$ cat src/rtl/data_mem_pkg.sv
// Shared types and constants for the data-memory responder.
// Holds the FSM state encoding, byte-lane selectors and the default access latency.
package data_mem_pkg;

    typedef enum logic [1:0] {
        IDLE,
        BUSY,
        RESP
    } state_t;

    localparam logic [1:0] LANE_0 = 2'd0;
    localparam logic [1:0] LANE_1 = 2'd1;
    localparam logic [1:0] LANE_2 = 2'd2;
    localparam logic [1:0] LANE_3 = 2'd3;

    localparam int unsigned DEFAULT_LATENCY = 2;

endpackage

$ cat src/rtl/data_mem_responder_if.sv
// Request/response handshake bundle between the register-file side and the data memory.
// The master modport is the requester; the slave modport is the memory responder.
interface data_mem_responder_if #(
    parameter int unsigned ADDR_W = 7
);
    logic              req_valid;
    logic              req_ready;
    logic              req_we;
    logic              req_byte;
    logic [ADDR_W-1:0] req_addr;
    logic [31:0]       req_wdata;
    logic              resp_valid;
    logic              resp_ready;
    logic [31:0]       resp_data;
    logic              resp_err;

    modport master (
        output req_valid, req_we, req_byte, req_addr, req_wdata, resp_ready,
        input  req_ready, resp_valid, resp_data, resp_err
    );

    modport slave (
        input  req_valid, req_we, req_byte, req_addr, req_wdata, resp_ready,
        output req_ready, resp_valid, resp_data, resp_err
    );
endinterface

$ cat src/rtl/dm_byte_lane.sv
// Combinational byte-lane helper: extracts a sign-extended load byte and
// builds the merged word for a store (byte stores replace one lane only).
module dm_byte_lane
    import data_mem_pkg::*;
(
    input  logic [31:0] word,
    input  logic [1:0]  lane,
    input  logic        byte_en,
    input  logic [31:0] wdata,
    output logic [31:0] load_byte,
    output logic [31:0] store_word
);

    logic [7:0] sel;

    always_comb begin
        sel        = word[7:0];
        store_word = wdata;
        case (lane)
            LANE_0: sel = word[7:0];
            LANE_1: sel = word[15:8];
            LANE_2: sel = word[23:16];
            LANE_3: sel = word[31:24];
            default: sel = word[7:0];
        endcase
        if (byte_en) begin
            store_word = word;
            case (lane)
                LANE_0: store_word[7:0]   = wdata[7:0];
                LANE_1: store_word[15:8]  = wdata[7:0];
                LANE_2: store_word[23:16] = wdata[7:0];
                LANE_3: store_word[31:24] = wdata[7:0];
                default: store_word[7:0]  = wdata[7:0];
            endcase
        end
        load_byte = {{24{sel[7]}}, sel};
    end

endmodule

$ cat src/rtl/data_mem_responder.sv
// Word-organised data memory answering one load/store request at a time
// after a programmable latency, with valid/ready handshakes on both sides.
module data_mem_responder
    import data_mem_pkg::*;
#(
    parameter int unsigned DEPTH   = 32,
    parameter int unsigned ADDR_W  = $clog2(DEPTH) + 2,
    parameter int unsigned LATENCY = DEFAULT_LATENCY
) (
    input logic                 clk,
    input logic                 rst,
    data_mem_responder_if.slave bus
);

    localparam int unsigned IDX_W = ADDR_W - 2;

    state_t state, state_next;

    logic [3:0]        cnt;
    logic              we_q;
    logic              byte_q;
    logic [ADDR_W-1:0] addr_q;
    logic [31:0]       wdata_q;
    logic [31:0]       resp_data_q;
    logic              resp_err_q;
    logic [31:0]       mem [DEPTH];

    logic             accept;
    logic             execute;
    logic [IDX_W-1:0] idx;
    logic [1:0]       lane;
    logic             misaligned;
    logic [31:0]      cur_word;
    logic [31:0]      load_byte;
    logic [31:0]      store_word;

    assign idx        = addr_q[ADDR_W-1:2];
    assign lane       = addr_q[1:0];
    assign cur_word   = mem[idx];
    assign misaligned = !byte_q && (lane != LANE_0);

    dm_byte_lane u_lane (
        .word       (cur_word),
        .lane       (lane),
        .byte_en    (byte_q),
        .wdata      (wdata_q),
        .load_byte  (load_byte),
        .store_word (store_word)
    );

    always_ff @(posedge clk) begin
        if (rst) state <= IDLE;
        else     state <= state_next;
    end

    always_comb begin
        state_next = state;
        accept     = 1'b0;
        execute    = 1'b0;
        case (state)
            IDLE: if (bus.req_valid) begin
                accept     = 1'b1;
                state_next = BUSY;
            end
            BUSY: if (cnt == '0) begin
                execute    = 1'b1;
                state_next = RESP;
            end
            RESP: if (bus.resp_ready) state_next = IDLE;
            default: state_next = IDLE;
        endcase
    end

    assign bus.req_ready  = (state == IDLE);
    assign bus.resp_valid = (state == RESP);
    assign bus.resp_data  = resp_data_q;
    assign bus.resp_err   = resp_err_q;

    // Memory reset to mem[i]=i also discards any uncommitted store.
    always_ff @(posedge clk) begin
        if (rst) begin
            cnt         <= '0;
            we_q        <= 1'b0;
            byte_q      <= 1'b0;
            addr_q      <= '0;
            wdata_q     <= '0;
            resp_data_q <= '0;
            resp_err_q  <= 1'b0;
            for (int unsigned i = 0; i < DEPTH; i++) begin
                mem[IDX_W'(i)] <= 32'(i);
            end
        end else begin
            if (accept) begin
                we_q    <= bus.req_we;
                byte_q  <= bus.req_byte;
                addr_q  <= bus.req_addr;
                wdata_q <= bus.req_wdata;
                cnt     <= 4'(LATENCY - 1);
            end else if (state == BUSY && cnt != '0) begin
                cnt <= cnt - 4'd1;
            end

            if (execute) begin
                if (misaligned) begin
                    resp_data_q <= '0;
                    resp_err_q  <= 1'b1;
                end else if (we_q) begin
                    mem[idx]    <= store_word;
                    resp_data_q <= '0;
                    resp_err_q  <= 1'b0;
                end else begin
                    resp_data_q <= byte_q ? load_byte : cur_word;
                    resp_err_q  <= 1'b0;
                end
            end
        end
    end

endmodule

$ cat src/flat_wrapper.sv
// flat-port wrapper written by rule: the top's interface ports become plain ports
module data_mem_responder_flat import data_mem_pkg::*;
#(
    parameter int unsigned DEPTH   = 32,
    parameter int unsigned ADDR_W  = $clog2(DEPTH) + 2,
    parameter int unsigned LATENCY = DEFAULT_LATENCY
)
  (clk, rst, bus_req_valid, bus_req_we, bus_req_byte, bus_req_addr, bus_req_wdata, bus_resp_ready, bus_req_ready, bus_resp_valid, bus_resp_data, bus_resp_err);
  data_mem_responder_if #(.ADDR_W(ADDR_W)) bus_i ();
  input logic clk;
  input logic rst;
  input wire logic [$bits(bus_i.req_valid)-1:0] bus_req_valid;
  input wire logic [$bits(bus_i.req_we)-1:0] bus_req_we;
  input wire logic [$bits(bus_i.req_byte)-1:0] bus_req_byte;
  input wire logic [$bits(bus_i.req_addr)-1:0] bus_req_addr;
  input wire logic [$bits(bus_i.req_wdata)-1:0] bus_req_wdata;
  input wire logic [$bits(bus_i.resp_ready)-1:0] bus_resp_ready;
  output wire logic [$bits(bus_i.req_ready)-1:0] bus_req_ready;
  output wire logic [$bits(bus_i.resp_valid)-1:0] bus_resp_valid;
  output wire logic [$bits(bus_i.resp_data)-1:0] bus_resp_data;
  output wire logic [$bits(bus_i.resp_err)-1:0] bus_resp_err;
  assign bus_i.req_valid = bus_req_valid;
  assign bus_i.req_we = bus_req_we;
  assign bus_i.req_byte = bus_req_byte;
  assign bus_i.req_addr = bus_req_addr;
  assign bus_i.req_wdata = bus_req_wdata;
  assign bus_i.resp_ready = bus_resp_ready;
  assign bus_req_ready = bus_i.req_ready;
  assign bus_resp_valid = bus_i.resp_valid;
  assign bus_resp_data = bus_i.resp_data;
  assign bus_resp_err = bus_i.resp_err;
  data_mem_responder #(.DEPTH(DEPTH), .ADDR_W(ADDR_W), .LATENCY(LATENCY)) u_core (.clk(clk), .rst(rst), .bus(bus_i));
endmodule
$ cat config.mk
export PLATFORM = ihp-sg13g2
export DESIGN_NAME = data_mem_responder_flat
export DESIGN_NICKNAME = d
export VERILOG_FILES = /design/src/rtl/data_mem_pkg.sv /design/src/rtl/data_mem_responder_if.sv /design/src/rtl/dm_byte_lane.sv /design/src/rtl/data_mem_responder.sv /design/src/flat_wrapper.sv
export SDC_FILE = /design/constraint.sdc
export NUM_CORES = 2
export LEC_CHECK = 0
export BUFFER_PORTS_ARGS = -buffer_cell sg13g2_buf_2
export CAP_MARGIN = 20
export CORE_MARGIN = 20
export CORE_UTILIZATION = 55
export CTS_BUF_LIST = sg13g2_buf_4
export DETAILED_ROUTE_END_ITERATION = 8
export HOLD_SLACK_MARGIN = 0.03
export PLACE_DENSITY = 0.73
export SLEW_MARGIN = 20
export SYNTH_ARGS = -nofsm -noshare
export SYNTH_HDL_FRONTEND = slang
export SYNTH_SLANG_ARGS = --single-unit
$ cat constraint.sdc
create_clock -name clk -period 1.6 [get_ports clk]
set_input_delay 0.08 -clock clk [delete_from_list [all_inputs] [get_ports clk]]
set_output_delay 0.08 -clock clk [all_outputs]
set_load 0.02 [all_outputs]
==> key figures <==
Global route
  – Tot GR Track Use: 14.0%
  – Grt ovf: 0
  – Vias in the first global route: 46.5k
  – First-pass GRT wire length: 369000 um
  – Initial antenna violation count: 3
  – Largest net degree at the start of global routing: 17

Logic synthesis
  – Count leader, synth: o21ai_1
  – FF+latch count, synth: 1109
  – Sequential area share after synthesis: 51.7%
  – Cell taking the most area after synthesis: dfrbpq_1
  – Top-area cell type share of the netlist area: 51.7%
  – Synth cell types: 36
  – Synth top cells by count: 1155 x o21ai_1, 1109 x dfrbpq_1, 917 x nand3b_1, 260 x buf_8, 236 x mux4_1
  – Yosys warns: 1
  – Top cells by area, synth: dfrbpq_1 52%, nand3b_1 11%, o21ai_1 10%
  – Post-synthesis cell count: 4864
  – Syn Std Cell Area: 105000 sq um
  – Post-synth top flop: dfrbpq_1
  – Syn Area/Cell: 21.6 sq um

Timing
  – Worst Slack Setup Final: -594 ps
  – Headroom to the max-slew limit: 82.2%
  – Max Freq: 0.456 GHz
  – Worst slew pin tran: 446 ps
  – Hold Slack: 215 ps
  – Max-fanout violation count: 1
  – Clock Skew: 64.2 ps
  – RSZ-0062 raised after global routing: true
  – Slew Limit Fails: 0
  – Min Clock Period, post-route: 2190 ps
  – Final Hold Vio Count: 0
  – Count of final setup violators: 1070
  – Setup TNS: -374060 ps
  – Final period util: 137%

Power
  – Leakage: 4640 nW
  – Power Dens Cells: 434 nW/um^2
  – VDD IR max: 16.3 mV

CTS
  – CTS buffer count: 246
  – Max Root-Sink Buffers: 4
  – H-tree Lvls: 5
  – Worst-skew pair later-pin latency: 680 ps
  – Clock root buffer: buf_4
  – Clk pin slew, worst setup/hold paths: 50 ps
  – TritonCTS Sinks: 1109
  – CTS tree: done

Cells and area
  – Filler instances: 7816
  – Non-filler instance count after layout: 7327
  – Share of layout cells above drive strength 1: 17.8%
  – Area taken by flip-flops and latches: 54300 sq um
  – Layout area overhead: 24.5%
  – ANT cells: 0
  – Multi-input logic area: 39800 sq um
  – Fin nets: 7246

Die
  – Die Area: 228000 sq um
  – Initial core utilization: 55.9%
  – Num ports: 80
  – Die Height: 477 um
  – Die X-Extent: 477 um
  – Tap Cells: 0
  – Site Rows: 114
  – Core area: 188000 sq um

Worst setup path
  – Critical path endpoint category: flip-flop
  – Startpoint class of the critical path: flip-flop
  – Arr. time, crit path: 2670 ps
  – Reg-to-reg slack, setup: -590 ps
  – Critical path class: reg -> reg
  – CP max FO: 8
  – Critical path required time: 2070 ps

Route
  – Via Count: 47.6k
  – 1st-pass router iterations: 5
  – Initial DRC Count: 3816
  – Routed WL: 258000 um
  – Via density per instance: 6.50
  – DRC viols: 0
  – WL/cell: 35.3 um
  – Final ANT Viol Nets: 0

Hold path
  – Min-delay worst type: in -> reg

Placed design
  – Number of buffers inserted by port buffering: 79
  – Pre-CTS setup slack: -999 ps
  – Gpl congestion: 0.504
  – DP HPWL: 190000 um
  – Placed insts: 6754

Outcome
  – Outcome: finished with violations
  – Failing checks: fanout limit, setup timing

Job
  – Max Cap Viol: 0
worst max-delay path: stages (launching register included):
cell and delay (ps):
dfrbpq_2 220, buf_16 90, buf_16 70, buf_16 70, mux4_1 220, nor2_2 70, nor4_2 140, buf_2 140
buf_1 80, nand3_1 80, buf_4 100, o21ai_1 110, o21ai_1 220, buf_8 170, buf_16 90, o21ai_1 120
power breakdown:
| group | switching [mW] | internal, mW | total [mW] |
|---|---|---|---|
| combinational | 2.79 | 3.44 | 6.24 |
| clock | 7.28 | 6.05 | 13.3 |
| sequential | 0.0839 | 37.2 | 37.3 |
stage by stage:
step | area (sq um) | total power, mW | utilization, %
floorplan | 113000 | 41.1 | -
global placement | 120000 | 42.8 | 63.9
detailed placement | 120000 | 42.9 | 64.0
CTS | 128000 | 55.9 | 68.2
global route | 131000 | 58.0 | 69.5
finish | 131000 | 56.9 | 69.5
final timing paths:
check,startpoint,end,depth (start not counted)
worst max register to register,flip-flop,u_core.mem[17][23],15
worst min-delay path,bus_req_addr[2],flip-flop,4
worst min register to register,u_core.bus.resp_data[24],u_core.bus.resp_data[24],2
worst max-delay path,flip-flop,u_core.mem[17][23],15
layer usage:
| layer | global-route usage (%) | vias to the layer above | wire, um |
|---|---|---|---|
| Metal1 | - | 22500 | - |
| Metal2 | 33.3 | 22800 | 124000 |
| Metal3 | 22.8 | 2324 | 114000 |
| Metal4 | 1.07 | 58 | 19700 |
| Metal5 | 0 | - | 368 |
kinds of logic (layout without fill, tap and decap cells):
kind of cell / after synthesis / after routing / synth area share, %
AOI/OAI and AO/OA: 1294 / 1294 / 11.3
other: 1 / 1109 / 0.00690
xor gates and xnor gates: 1 / 1 / 0.0138
DFF: 1109 / 1109 / 51.7
buffers and inverters: 661 / 2016 / 10.8
and+or+nand+nor: 1433 / 1433 / 15.4
muxes: 365 / 365 / 10.8
layout by cell type (no fill, tap or decap), drive strengths merged, types with 93 or more instances in the layout:
cell type | Yosys | layout
buf | 649 | 1779
dfrbpq | 1109 | 1109
dlygate4sd3 | 0 | 102
inv | 12 | 135
mux2 | 129 | 129
mux4 | 236 | 236
nand2 | 175 | 175
nand3b | 917 | 917
nor2 | 93 | 93
o21ai | 1155 | 1155
tiehi | 1 | 1109
cell type report:
| class | instances | share of cell area [%] |
|---|---|---|
| Inverter | 12 | 0.0665 |
| Clock inverter | 123 | 0.567 |
| Timing Repair Buffer | 1630 | 18.5 |
| Sequential cell | 1109 | 41.5 |
| Tie cell | 1109 | 6.15 |
| Clock buffer | 251 | 2.78 |
| Multi-Input combinational cell | 3093 | 30.4 |
what timing repair did:
action                                  in CTS  in global routing
cloned                                       0                  0
hold buffers                               102                  0
gates resized for setup                    177                191
endpoints found under the setup margin    1056               1071
pin swaps                                  127                157
setup buffers                               45                 56
hold endpoints to repair                    85                  0
state kept, by name, indices dropped and copies added (netlist names), 2 cells and up, named ones only:
name,flops
u_core.cnt,4
u_core.state,2
u_core.bus.resp_data,32
u_core.wdata_q,32
u_core.addr_q,7
u_core.mem,1024
No activity file was read; power rests on OpenSTA's default activity.
